File: config.mk
export PLATFORM = asap7
export DESIGN_NAME = apb_slave_mem
export DESIGN_NICKNAME = d
export VERILOG_FILES = /design/src/rtl/apb_global_pkg.sv /design/src/rtl/apb_slave_mem_array.sv /design/src/rtl/apb_slave_mem.sv
export SDC_FILE = /design/constraint.sdc
export NUM_CORES = 1
export LEC_CHECK = 0
export BUFFER_PORTS_ARGS = -buffer_cell BUFx2_ASAP7_75t_R
export CORE_UTILIZATION = 30
export CORNER = WC
export CTS_CLUSTER_DIAMETER = 15
export CTS_CLUSTER_SIZE = 14
export DETAILED_ROUTE_END_ITERATION = 10
export GPL_TIMING_DRIVEN = 0
export PLACE_DENSITY = 0.51
export SLEW_MARGIN = 20
export SYNTH_ARGS = -nofsm -noshare
export SYNTH_HDL_FRONTEND = slang
export SYNTH_HIERARCHICAL = 1
export SYNTH_MINIMUM_KEEP_SIZE = 0
export SYNTH_SLANG_ARGS = --single-unit
File: constraint.sdc
# times in ps, capacitances in fF
create_clock -name pclk -period 590 [get_ports pclk]
set_clock_uncertainty 10 [all_clocks]
set_input_delay 118 -clock pclk [delete_from_list [all_inputs] [get_ports pclk]]
set_output_delay 118 -clock pclk [all_outputs]
set_load 2 [all_outputs]
File: src/rtl/apb_global_pkg.sv
// rtl/apb_global_pkg.sv - shared APB bus constants and slave FSM state type
// Holds the bus-wide default widths, the completer FSM encoding and the
// upper bound on configurable wait states.
package apb_global_pkg;

    localparam int ADDRESS_WIDTH   = 32;
    localparam int DATA_WIDTH      = 32;
    localparam int NO_OF_SLAVES    = 1;

    // Largest pready-low stretch a completer may be configured for.
    localparam int MAX_WAIT_CYCLES = 15;

    typedef enum logic [1:0] {
        IDLE,
        WAIT,
        READY
    } apb_slave_state_e;

endpackage

File: src/rtl/apb_slave_mem_array.sv
// rtl/apb_slave_mem_array.sv - byte-strobed word array with combinational read
// Ports:
//   clk, rst            clock, synchronous active-high clear of every word
//   we, widx            write enable and word index
//   wdata, wstrb        write data and per-byte lane enables
//   ridx, rdata         combinational read index and data (0 when out of range)
module apb_slave_mem_array #(
    parameter int DATA_WIDTH = 32,
    parameter int MEM_DEPTH  = 16,
    parameter int IDX_W      = 4
) (
    input  logic                    clk,
    input  logic                    rst,
    input  logic                    we,
    input  logic [IDX_W-1:0]        widx,
    input  logic [DATA_WIDTH-1:0]   wdata,
    input  logic [DATA_WIDTH/8-1:0] wstrb,
    input  logic [IDX_W-1:0]        ridx,
    output logic [DATA_WIDTH-1:0]   rdata
);

    localparam int STRB_W = DATA_WIDTH / 8;

    logic [DATA_WIDTH-1:0] mem [MEM_DEPTH];

    always_ff @(posedge clk) begin
        if (rst) begin
            for (int i = 0; i < MEM_DEPTH; i++) begin
                mem[i] <= '0;
            end
        end else if (we && (32'(widx) < 32'(MEM_DEPTH))) begin
            for (int b = 0; b < STRB_W; b++) begin
                if (wstrb[b]) begin
                    mem[widx][b*8 +: 8] <= wdata[b*8 +: 8];
                end
            end
        end
    end

    // Non-power-of-two depths leave unused index codes; those read as zero.
    always_comb begin
        rdata = '0;
        if (32'(ridx) < 32'(MEM_DEPTH)) begin
            rdata = mem[ridx];
        end
    end

endmodule

File: src/rtl/apb_slave_mem.sv
// rtl/apb_slave_mem.sv - APB4 register-backed memory completer with wait states
// Answers pselx[SLAVE_ID], stores data in an apb_slave_mem_array and stretches
// the access phase by WAIT_CYCLES. Out-of-range or misaligned accesses return
// pslverr. Optional macro APB_SLAVE_MEM_PROT_CHECK_EN makes word indices at or
// above PROT_BASE reject accesses with pprot[0]=0.
// Ports:
//   pclk, preset                 clock, synchronous active-high reset
//   pselx, penable, pwrite       APB control
//   paddr, pwdata, pstrb, pprot  APB address, write data, lanes, protection
//   pready, prdata, pslverr      registered APB response
module apb_slave_mem #(
    parameter int ADDRESS_WIDTH = apb_global_pkg::ADDRESS_WIDTH,
    parameter int DATA_WIDTH    = apb_global_pkg::DATA_WIDTH,
    parameter int NO_OF_SLAVES  = apb_global_pkg::NO_OF_SLAVES,
    parameter int SLAVE_ID      = 0,
    parameter int MEM_DEPTH     = 16,
    parameter int WAIT_CYCLES   = 0,
    parameter int PROT_BASE     = 8
) (
    input  logic                     pclk,
    input  logic                     preset,
    input  logic [NO_OF_SLAVES-1:0]  pselx,
    input  logic                     penable,
    input  logic                     pwrite,
    input  logic [ADDRESS_WIDTH-1:0] paddr,
    input  logic [DATA_WIDTH-1:0]    pwdata,
    input  logic [DATA_WIDTH/8-1:0]  pstrb,
    input  logic [2:0]               pprot,
    output logic                     pready,
    output logic [DATA_WIDTH-1:0]    prdata,
    output logic                     pslverr
);

    import apb_global_pkg::*;

    localparam int LSB   = $clog2(DATA_WIDTH / 8);
    localparam int IDX_W = (MEM_DEPTH > 1) ? $clog2(MEM_DEPTH) : 1;
    localparam int CNT_W = $clog2(MAX_WAIT_CYCLES + 1);
    localparam logic [ADDRESS_WIDTH-1:0] ALIGN_MASK = ADDRESS_WIDTH'((1 << LSB) - 1);

    apb_slave_state_e   state;
    logic [CNT_W-1:0]   cnt;
    logic [IDX_W-1:0]   idx_q;
    logic               write_q;
    logic               err_q;

    logic                     sel;
    logic [ADDRESS_WIDTH-1:0] word_idx;
    logic                     err_now;
    logic [IDX_W-1:0]         resp_idx;
    logic                     resp_err;
    logic                     resp_write;
    logic                     enter_ready;
    logic                     mem_we;
    logic [DATA_WIDTH-1:0]    rd_word;
    logic                     unused_bits;

    assign sel      = pselx[SLAVE_ID];
    assign word_idx = paddr >> LSB;

    always_comb begin
        err_now = (word_idx >= ADDRESS_WIDTH'(MEM_DEPTH)) || ((paddr & ALIGN_MASK) != '0);
`ifdef APB_SLAVE_MEM_PROT_CHECK_EN
        err_now = err_now || ((word_idx >= ADDRESS_WIDTH'(PROT_BASE)) && !pprot[0]);
`endif
    end

    // Other select bits belong to sibling completers; pprot is only partly
    // used even with the protection check.
    assign unused_bits = ^{pselx, pprot, 32'(PROT_BASE)};

    // A zero-wait transfer enters READY on the setup edge itself, so the
    // response must come from the live bus rather than the latched copy.
    assign resp_idx   = (state == IDLE) ? IDX_W'(word_idx) : idx_q;
    assign resp_err   = (state == IDLE) ? err_now : err_q;
    assign resp_write = (state == IDLE) ? pwrite : write_q;

    assign enter_ready = ((state == IDLE) && sel && !penable && (WAIT_CYCLES == 0)) ||
                         ((state == WAIT) && sel && (cnt == '0));

    // pwdata/pstrb are taken at the completion edge, address/error at setup.
    assign mem_we = (state == READY) && sel && penable && write_q && !err_q;

    apb_slave_mem_array #(
        .DATA_WIDTH (DATA_WIDTH),
        .MEM_DEPTH  (MEM_DEPTH),
        .IDX_W      (IDX_W)
    ) u_array (
        .clk   (pclk),
        .rst   (preset),
        .we    (mem_we),
        .widx  (idx_q),
        .wdata (pwdata),
        .wstrb (pstrb),
        .ridx  (resp_idx),
        .rdata (rd_word)
    );

    always_ff @(posedge pclk) begin
        if (preset) begin
            state   <= IDLE;
            cnt     <= '0;
            idx_q   <= '0;
            write_q <= 1'b0;
            err_q   <= 1'b0;
            pready  <= 1'b0;
            prdata  <= '0;
            pslverr <= 1'b0;
        end else begin
            case (state)
                IDLE: begin
                    if (sel && !penable) begin
                        idx_q   <= IDX_W'(word_idx);
                        write_q <= pwrite;
                        err_q   <= err_now;
                        if (WAIT_CYCLES == 0) begin
                            state <= READY;
                        end else begin
                            state <= WAIT;
                            cnt   <= CNT_W'(WAIT_CYCLES - 1);
                        end
                    end
                end
                WAIT: begin
                    if (!sel) begin
                        state   <= IDLE;
                        pready  <= 1'b0;
                        pslverr <= 1'b0;
                    end else if (cnt != '0) begin
                        cnt <= cnt - 1'b1;
                    end else begin
                        state <= READY;
                    end
                end
                READY: begin
                    // Completion and a dropped select both close the transfer;
                    // only completion may have written (via mem_we).
                    if (!sel || penable) begin
                        state   <= IDLE;
                        pready  <= 1'b0;
                        pslverr <= 1'b0;
                    end
                end
                default: begin
                    state <= IDLE;
                end
            endcase

            if (enter_ready) begin
                pready  <= 1'b1;
                pslverr <= resp_err;
                if (!resp_write) begin
                    prdata <= resp_err ? '0 : rd_word;
                end
            end
        end
    end

endmodule

==> results.yml, run 1 <==
critical_path:
  regToRegStartpoint: "state[1]"
  end_kind: "register"
  r2r_cells: 9
  max_stage_delay_ps: 84
  startpoint_type: "register"
  r2r_slack_ps: 7
  rr_endpoint: "prdata[29]"
  worst-setup-path-type: "register to register"
  crit_end: "prdata[29]"
  cp.required_ps: 709
  path_common_cell: "BUFx2"
  crit_path_cell_trace: "BUFx6f, NAND2x1, OA21x2, BUFx2, BUFx2, OA211x2, OA33x2, AND2x2, AO22x2"
  slowest_stage: "OA211x2"
  cp-startpoint: "state[1]"
  path_max_fanout: 10
  cp_data_arrival_time_ps: 703
synth:
  synthTopCellsByCount: "553 x DFFHQNx1, 480 x AO21x1, 398 x AND3x1"
  ys_seq_area_share_pct: 38.53
  synth_top_cell_by_area: "DFFHQNx1"
  ys_warn_count: 33
  synthArstFlopShare_pct: 0
  yosysMostFrequentCell: "DFFHQNx1"
  ys_top_cells_by_area: "DFFHQNx1 39%, AO21x1 10%, AND3x1 8.3%"
  synth_ff_type: "DFFHQNx1"
  postSynthAreaPerCell_um2: 0.1240
  synth_top_cell_area_share_pct: 38.53
  synth.distinct_cells: 32
  synth.ff_latch_count: 553
  netlist_area_um2: 418.5
  syn_inst: 3376
  synth_nets: 3452
global_route:
  grt_max_degree: 15
  grt.overflow.total: 0
  grt_pass1_wl_um: 18790
  grt_pass1_vias: 27250
  grtUsageTotal_pct: 10.20
cells_and_area:
  final_layout_size_suffix_gt1_share_pct: 26.64
  design_area_um2: 453.6
  fill_cells: 6732
  nNetsFinal: 3617
  final_cells: 3889
  antenna_cells: 0
  syn2layout_area_growth_pct: 8.379
  fin_util_pct: 32.62
hold_path:
  hp-class: "input pin to register"
sta:
  period_minus_slack_ps: 583.4
  slew_headroom_pct: 53.49
  whs_ps: 11.76
  tns_ps: 0
  clock.fmax_mhz: 1714
  fin_crit_sh_pct: 98.88
  rsz0062_at_grt: "no"
  tightest_slew_ps: 148.8
  setup_viol: 0
  final.setup.worst_slack_ps: 6.621
  hold_viol: 0
  drv_slew: 0
drt:
  ant_nets: 0
  post-route-drc-count: 0
  firstDrtPassIters: 4
  drtIter0Drc: 747
  finalWirelength_um: 13840
  via_count: 32150
  wl_per_cell_um: 3.558
  viasPerCell: 8.266
pwr:
  power_mw: 1.870
  ir_drop_mv: 2.607
  power_density_nw_per_um2: 4123
  p_leak_nw: 6019
status:
  status: "finished, final reports clean"
placement:
  routabilityCongestion: 0.5957
  pre_cts_ws_ps: -70.46
  placedCellCount: 3828
  placed_cell_area_um2: 436.3
  port_buffers: 106
  hpwlAfterDp_um: 10510
clock_tree:
  clock_latency_ps: 145
  cts_made_buffers: 45
  max-clock-path-buffers: 3
  numClockSinks: 553
  htreeDepth: 2
  clockRootBuffer: "BUFx8"
  cts_tree: "done"
  cts.clk_slew.worst_paths_ps: 19
floorplan:
  die_h_um: 39.35
  ios: 110
  initial_core_util_pct: 30.10
  rows: 138
  chipWidth_um: 39.35
  core_area_um2: 1390
  die-area_um2: 1548
run:
  maxCapViolations: 0
==> kinds of logic after synthesis <==
family,after synthesis,synth area share (%)
simple gates,1270,28.78
compound gates,908,22.49
buf+inv,643,10.13
flops,553,38.53
fa+ha+maj,2,0.06271
==> repair_timing <==
| action | 4_1_cts | 5_1_grt |
|---|---|---|
| setup buffers | 1 | 8 |
| endpoints found under the setup margin | 32 | 51 |
| endpoints found under the hold margin | 1 | 0 |
| resized for setup | 33 | 25 |
| hold buffers | 1 | 0 |
| gates cloned | 0 | 3 |
==> cell type report <==
type	count	area, um^2	area share [%]
Clock inverter	2	0.2624	0.05786
Inverter	316	13.85	3.054
Tap cell	346	10.09	2.225
Timing Repair Buffer	118	8.733	1.926
Buffer	326	30.03	6.622
Multi-Input combinational cell	2181	215.0	47.40
Clock buffer	47	14.35	3.163
Sequential cell	553	161.3	35.55
==> power breakdown <==
part	switching [mW]	internal (mW)	leakage (nW)
Combinational	0.150	0.0929	4320
Clock	0.334	0.407	318
Sequential	0.000400	0.879	1380
==> per-layer routing <==
layer	GRT usage, %	up-vias	routed length [um]
M5	1.281	9	225
M4	3.244	178	1349
M7	0	-	0
M6	0.1221	0	13
M1	-	11780	-
M2	24.18	18380	5591
M3	20.75	1799	6658
==> how the worst min path moves through the flow <==
| stage | start | endpoint | cells after the start |
|---|---|---|---|
| after floorplan | u_array/mem[0][10] | u_array/mem[0][10] | 2 |
| after global routing | penable | state[1] | 3 |
| after global placement | u_array/mem[0][6] | u_array/mem[0][6] | 2 |
| after detailed placement | prdata[9] | prdata[9] | 2 |
| after CTS | penable | state[1] | 3 |
| final | penable | state[1] | 3 |
==> flip-flops by register name, indices dropped and copies added, names as in the netlist <==
signal       count
write_q          1
u_array/mem    512
pready           1
err_q            1
pslverr          1
idx_q            4
state            1
prdata          32
==> worst max-delay path, delay by kind of cell, from the launching register on <==
kind,cells,cell delay (ps)
compound gates,4,227
buf+inv,3,184
flops,1,84
simple gates,2,52
==> placed cells by master, fill, tap and decap left out, drive strengths merged <==
master	instances
MAJ	2
OA211	262
NAND2	315
NOR2	388
AO21	480
OR4	12
OAI21	32
NAND3	1
AND3	398
DFFHQN	553
INV	318
AO22	32
BUF	491
NOR3	97
AND4	10
OR3	1
AND2	36
OA33	64
AND5	10
OR2	2
OA21	39
(Power assumes the default switching activity.)
==> run 2, diff against run 1 <==
--- a/config.mk
+++ b/config.mk
@@ -5,14 +5,15 @@
 export SDC_FILE = /design/constraint.sdc
 export NUM_CORES = 1
 export LEC_CHECK = 0
-export BUFFER_PORTS_ARGS = -buffer_cell BUFx2_ASAP7_75t_R
 export CORE_UTILIZATION = 30
 export CORNER = WC
 export CTS_CLUSTER_DIAMETER = 15
 export CTS_CLUSTER_SIZE = 14
 export DETAILED_ROUTE_END_ITERATION = 10
+export DONT_BUFFER_PORTS = 1
 export GPL_TIMING_DRIVEN = 0
-export PLACE_DENSITY = 0.51
+export MAX_ROUTING_LAYER = M5
+export PLACE_DENSITY = 0.5
 export SLEW_MARGIN = 20
 export SYNTH_ARGS = -nofsm -noshare
 export SYNTH_HDL_FRONTEND = slang
==> constraint.sdc (replaced) <==
# times in ps, capacitances in fF
create_clock -name pclk -period 670 [get_ports pclk]
set_clock_uncertainty 10 [all_clocks]
set_input_delay 134 -clock pclk [delete_from_list [all_inputs] [get_ports pclk]]
set_output_delay 134 -clock pclk [all_outputs]
set_load 2 [all_outputs]
==> results.yml, run 2 (synthesis gave the netlist of run 1 again) <==
pwr:
  p_leak_nw: 5854
  p_sw_mw: 0.4230
  power_mw: 1.637
  combPwrFrac_pct: 12.8
  ir_drop_mv: 2.056
  p_seq_share_pct: 47.4
  pwr-share-clk_pct: 39.8
  p_sw_share_pct: 25.84
  power_density_nw_per_um2: 3673
  power.internal_mw: 1.208
floorplan:
  die-area_um2: 1548
  rows: 138
  core_area_um2: 1390
  chipWidth_um: 39.35
  ios: 110
  initial_core_util_pct: 30.10
  die_h_um: 39.35
clock_tree:
  postCtsSetupBuffers: 0
  numClockSinks: 553
  cts.clk_slew.worst_paths_ps: 19
  clockRootBuffer: "BUFx8"
  max-clock-path-buffers: 3
  clock_latency_ps: 146
  htreeDepth: 2
  cts_tree: "done"
  cts_made_buffers: 45
critical_path:
  r2r_cells: 10
  worst-setup-path-type: "register to register"
  rr_endpoint: "prdata[26]"
  r2r_slack_ps: 22
  regToRegStartpoint: "state[1]"
  end_kind: "register"
  cp.required_ps: 796
  path_max_fanout: 10
  cp_data_arrival_time_ps: 774
  startpoint_type: "register"
cells_and_area:
  mostFrequentLayoutCells: "553 x DFFHQNx1, 480 x AO21x1, 398 x AND3x1, 387 x NOR2x1, 315 x NAND2x1"
  final_common_cell: "DFFHQNx1"
  final_layout_size_suffix_gt1_share_pct: 24.86
  nNetsFinal: 3534
  reg.largest.list: "u_array/mem (512), prdata (32), idx_q (4)"
  top_register: "u_array/mem"
  antenna_cells: 0
  largest_register_ffs: 512
  fill_cells: 6670
  syn2layout_area_growth_pct: 6.518
global_route:
  grt_max_degree: 15
  grt_use_m2_pct: 25.14
  grt_use_m4_pct: 2.456
  grt.overflow.total: 0
  grt_pass1_wl_um: 19090
  grt.busiest_layer: "M2"
  grt_pass1_vias: 26830
  grtUsageTotal_pct: 13.65
  grt.m3_usage_pct: 21.58
placement:
  hpwlAfterDp_um: 10520
  port_buffers: 0
  routabilityCongestion: 0.6595
sta:
  fin_crit_sh_pct: 96.68
  rsz0062_at_grt: "no"
  drv_slew: 0
  period_minus_slack_ps: 647.8
  hold_viol: 0
  setup_viol: 0
  tns_ps: 0
  slew_headroom_pct: 52.95
  tightest_slew_ps: 150.6
  clock.fmax_mhz: 1544
drt:
  firstDrtPassIters: 5
  drtIter0Drc: 860
  ant_nets: 0
  viasPerCell: 8.455
  post-route-drc-count: 0
  finalWirelength_um: 14180
  via_count: 32180
  wl_per_cell_um: 3.725
hold_path:
  holdPathEnd: "state[1]"
  worstHoldStart: "penable"
  hp-class: "input pin to register"
  hold_depth: 3
status:
  status: "finished, final reports clean"
run:
  maxCapViolations: 0
## run 2: metrics by stage
step	hold WS [ps]	util, %	setup slack [ps]	instances	instance area (um^2)
floorplan	85.77	-	139.0	3376	418.5
global placement	87.77	30.83	2.049	3722	428.6
detailed placement	88.32	30.83	4.658	3722	428.6
CTS	9.661	32.06	5.122	3806	445.7
global route	10.47	32.06	9.493	3806	445.8
finish	23.69	32.06	22.23	3806	445.8
## run 2: area by class of cell
type	instances	area [um^2]	share of cell area [%]
Sequential cell	553	161.3	36.17
Multi-Input combinational cell	2180	214.8	48.19
Clock buffer	47	14.35	3.218
Buffer	327	28.59	6.414
Timing Repair Buffer	35	2.552	0.5724
Tap cell	346	10.09	2.263
Clock inverter	2	0.2624	0.05887
Inverter	316	13.85	3.107
## run 2: how the worst max path moves through the flow
stage                         from  slack (ps)  cells past startpoint          to
final                     state[1]          22                     10  prdata[26]
after global routing      state[1]           9                     10  prdata[31]
after detailed placement  state[1]           5                     10  prdata[31]
after CTS                 state[1]           5                     10  prdata[31]
after global placement    state[1]           2                     10  prdata[31]
after floorplan           state[1]         139                     11  prdata[29]
## run 2: power groups by stage
stage	Combinational, mW	Sequential (mW)	Clock (mW)
2_1_floorplan	0.147	0.800	0
3_3_place_gp	0.198	0.800	0
3_5_place_dp	0.198	0.800	0
4_1_cts	0.207	0.776	0.656
5_1_grt	0.214	0.775	0.682
6_report	0.209	0.776	0.652
## run 2: repair_timing
item	4_1_cts	5_1_grt
endpoints found under the hold margin	192	0
hold buffers	35	0
endpoints found under the setup margin	0	12
resized for setup	0	2
## run 2: critical path, cell delays in order (launching register included)
cell and delay, ps:
DFFHQNx1 92, BUFx2 62, NAND2x1 29, OA21x2 47, INVx1 20, BUFx2 60
BUFx2 76, OA211x2 86, OA33x2 67, AND2x2 35, AO22x2 38
## run 2: metal layers
| layer | vias up | wire, um |
|---|---|---|
| M7 | - | 0 |
| M2 | 18590 | 5843 |
| M1 | 11620 | - |
| M4 | 188 | 1148 |
| M6 | 0 | 0 |
| M5 | 0 | 319 |
| M3 | 1791 | 6864 |
==> run 3, diff against run 2 <==
--- a/config.mk
+++ b/config.mk
@@ -5,6 +5,7 @@
 export SDC_FILE = /design/constraint.sdc
 export NUM_CORES = 1
 export LEC_CHECK = 0
+export ABC_AREA = 1
 export CORE_UTILIZATION = 30
 export CORNER = WC
 export CTS_CLUSTER_DIAMETER = 15
==> results.yml, run 3 <==
synth:
  synth_nets: 3172
  yosysMostFrequentCell: "OAI21x1"
  synthArstFlopShare_pct: 0
  synth_top_cell_area_share_pct: 36.93
  synth.distinct_cells: 27
  ys_seq_area_share_pct: 36.93
  postSynthAreaPerCell_um2: 0.1410
  syn_inst: 3096
  ys_top_cells_by_area: "DFFHQNx1 37%, OAI21x1 16%, NAND3x1 12%"
  synth_ff_type: "DFFHQNx1"
  synth_top_cell_by_area: "DFFHQNx1"
  ys_warn_count: 33
  synth.ff_latch_count: 553
  synthTopCellsByCount: "601 x OAI21x1, 553 x DFFHQNx1, 350 x AOI21x1"
  netlist_area_um2: 436.6
critical_path:
  critical_path_buf_inv_count: 5
  r2r_cells: 14
  rr_endpoint: "prdata[19]"
  cp-startpoint: "state[1]"
  cp.required_ps: 772
  worst-setup-path-type: "register to register"
  r2r_slack_ps: 6
  cp_data_arrival_time_ps: 767
  regToRegStartpoint: "state[1]"
  crit_path_cell_trace: "BUFx3, NOR2x1, AO21x1, BUFx3, BUFx2, BUFx5, NAND2x1, AOI21x1, AOI21x1, NAND2x1, NAND2x1, INVx1, OR3x1, OAI21x1"
  crit_family: "buffers and inverters"
  slowest_stage: "DFFHQNx1"
  startpoint_type: "register"
  end_kind: "register"
  path_max_fanout: 10
  max_stage_delay_ps: 88
  crit_end: "prdata[19]"
  crit_cells: 14
  path_common_cell: "NAND2x1"
floorplan:
  initial_core_util_pct: 30.34
  ios: 110
  rows: 140
  die_h_um: 40.15
  chipWidth_um: 40.15
  die-area_um2: 1612
  core_area_um2: 1439
drt:
  finalWirelength_um: 15470
  wl_per_cell_um: 4.422
  via_count: 30910
  firstDrtPassIters: 4
  ant_nets: 0
  viasPerCell: 8.833
  drtIter0Drc: 391
  post-route-drc-count: 0
sta:
  whs_ps: 18.14
  setup_viol: 0
  rsz0062_at_grt: "yes"
  tns_ps: 0
  period_minus_slack_ps: 664.3
  drv_slew: 0
  clock.fmax_mhz: 1505
  hold_viol: 0
  fin_crit_sh_pct: 99.15
  tightest_slew_ps: 198.9
  slew_headroom_pct: 37.85
cells_and_area:
  mostFrequentLayoutCells: "601 x OAI21x1, 553 x DFFHQNx1, 350 x AOI21x1, 320 x NAND3x1, 260 x NAND2x1"
  antenna_cells: 0
  seqCellArea_um2: 161.3
  fill_cells: 6589
  largest_register_ffs: 512
  final_layout_size_suffix_gt1_share_pct: 15.06
  multiInputGateArea_um2: 242.3
  final_common_cell: "OAI21x1"
  design_area_um2: 461.9
  nNetsFinal: 3225
  reg.largest.list: "u_array/mem (512), prdata (32), idx_q (4)"
  top_register: "u_array/mem"
  syn2layout_area_growth_pct: 5.780
pwr:
  power.internal_mw: 1.185
  power_density_nw_per_um2: 3622
  combPwrFrac_pct: 15.8
  pwr-share-clk_pct: 37.7
  p_sw_mw: 0.4823
  power_mw: 1.673
  p_sw_share_pct: 28.83
  ir_drop_mv: 2.068
  p_leak_nw: 5485
  p_seq_share_pct: 46.4
clock_tree:
  cts_tree: "done"
  numClockSinks: 553
  clock_latency_ps: 145
  clockRootBuffer: "BUFx8"
  htreeDepth: 2
  cts.clk_slew.worst_paths_ps: 19
  cts_made_buffers: 45
  max-clock-path-buffers: 3
hold_path:
  hold_depth: 2
  hp-class: "input pin to register"
status:
  status: "finished, final reports clean"
placement:
  placed_cell_area_um2: 446.8
  routabilityCongestion: 0.6835
  port_buffers: 0
  hpwlAfterDp_um: 11110
global_route:
  grtUsageTotal_pct: 14.64
  grt_max_degree: 20
  grt_pass1_wl_um: 20660
  grt_pass1_vias: 25840
  grt.overflow.total: 0
run:
  maxCapViolations: 0
[run 3: cell types whose count changed in the layout (fill, tap and decap cells not counted), moves of 96 or more]
| cell | previous run | this run |
|---|---|---|
| OAI21x1 | 32 | 601 |
| AND3x1 | 398 | 11 |
| AO21x1 | 480 | 100 |
| AOI21x1 | 0 | 350 |
| NAND3x1 | 1 | 320 |
| NOR2x1 | 387 | 104 |
| OA211x2 | 262 | 1 |
| INVx1 | 314 | 145 |
| OR3x1 | 1 | 133 |
| BUFx2 | 245 | 127 |
| NOR3x1 | 97 | 0 |
| OAI22x1 | 0 | 96 |
[run 3: per-layer routing]
metal	wire, um	GRT usage (%)	vias up
M1	-	-	10660
M2	6307	26.78	18300
M3	7379	22.56	1681
M4	1330	3.212	258
M5	453	2.247	0
M6	0	-	0
M7	0	-	-
[run 3: repair_timing]
item / CTS / global route
gates cloned: 0 / 0
resized for setup: 22 / 22
setup endpoints to repair: 28 / 20
setup buffers: 0 / 0
hold endpoints to repair: 5 / 0
hold buffers: 7 / 0
[run 3: power groups by stage]
| stage | logic (mW) | clock network [mW] | registers (mW) |
|---|---|---|---|
| after floorplan | 0.191 | 0 | 0.800 |
| after global placement | 0.260 | 0 | 0.800 |
| after detailed placement | 0.260 | 0 | 0.800 |
| after CTS | 0.262 | 0.636 | 0.777 |
| after global routing | 0.272 | 0.660 | 0.776 |
| final | 0.265 | 0.631 | 0.777 |
[run 3: logic make-up (layout without fill, tap and decap cells)]
family,Yosys count,after routing,share of synthesized area (%)
DFF,553,553,36.93
and+or+nand+nor,936,936,24.65
buffers and inverters,450,502,7.567
AOI/OAI and AO/OA,1157,1157,30.85
[run 3: worst min path at each step]
stage | start | to | slack (ps)
finish | pwdata[2] | u_array/mem[12][2] | 18
global route | pwdata[2] | u_array/mem[3][2] | 11
CTS | pwdata[29] | u_array/mem[3][29] | 9
detailed placement | u_array/mem[14][12] | u_array/mem[14][12] | 66
global placement | u_array/mem[6][21] | u_array/mem[6][21] | 65
floorplan | u_array/mem[4][17] | u_array/mem[4][17] | 63
[run 3: per-stage QoR]
| step | utilization, % | std cells | setup slack [ps] |
|---|---|---|---|
| final | 32.09 | 3499 | 5.725 |
| after global routing | 32.09 | 3499 | -11.38 |
| after CTS | 32.07 | 3499 | 1.038 |
| after detailed placement | 31.05 | 3447 | -62.39 |
| after global placement | 31.05 | 3447 | -58.78 |
| after floorplan | - | 3096 | 112.2 |
[run 3: layout make-up]
cell class                 instances  share of cell area, %
tap                              351                  2.216
sequential                       553                  34.91
clock inverter                     1                0.02525
timing repair buffer               7                 0.1105
clock buffer                      45                  2.967
inverter                         154                  1.496
multi-input combinational       2093                  52.47
buffer                           295                  5.802
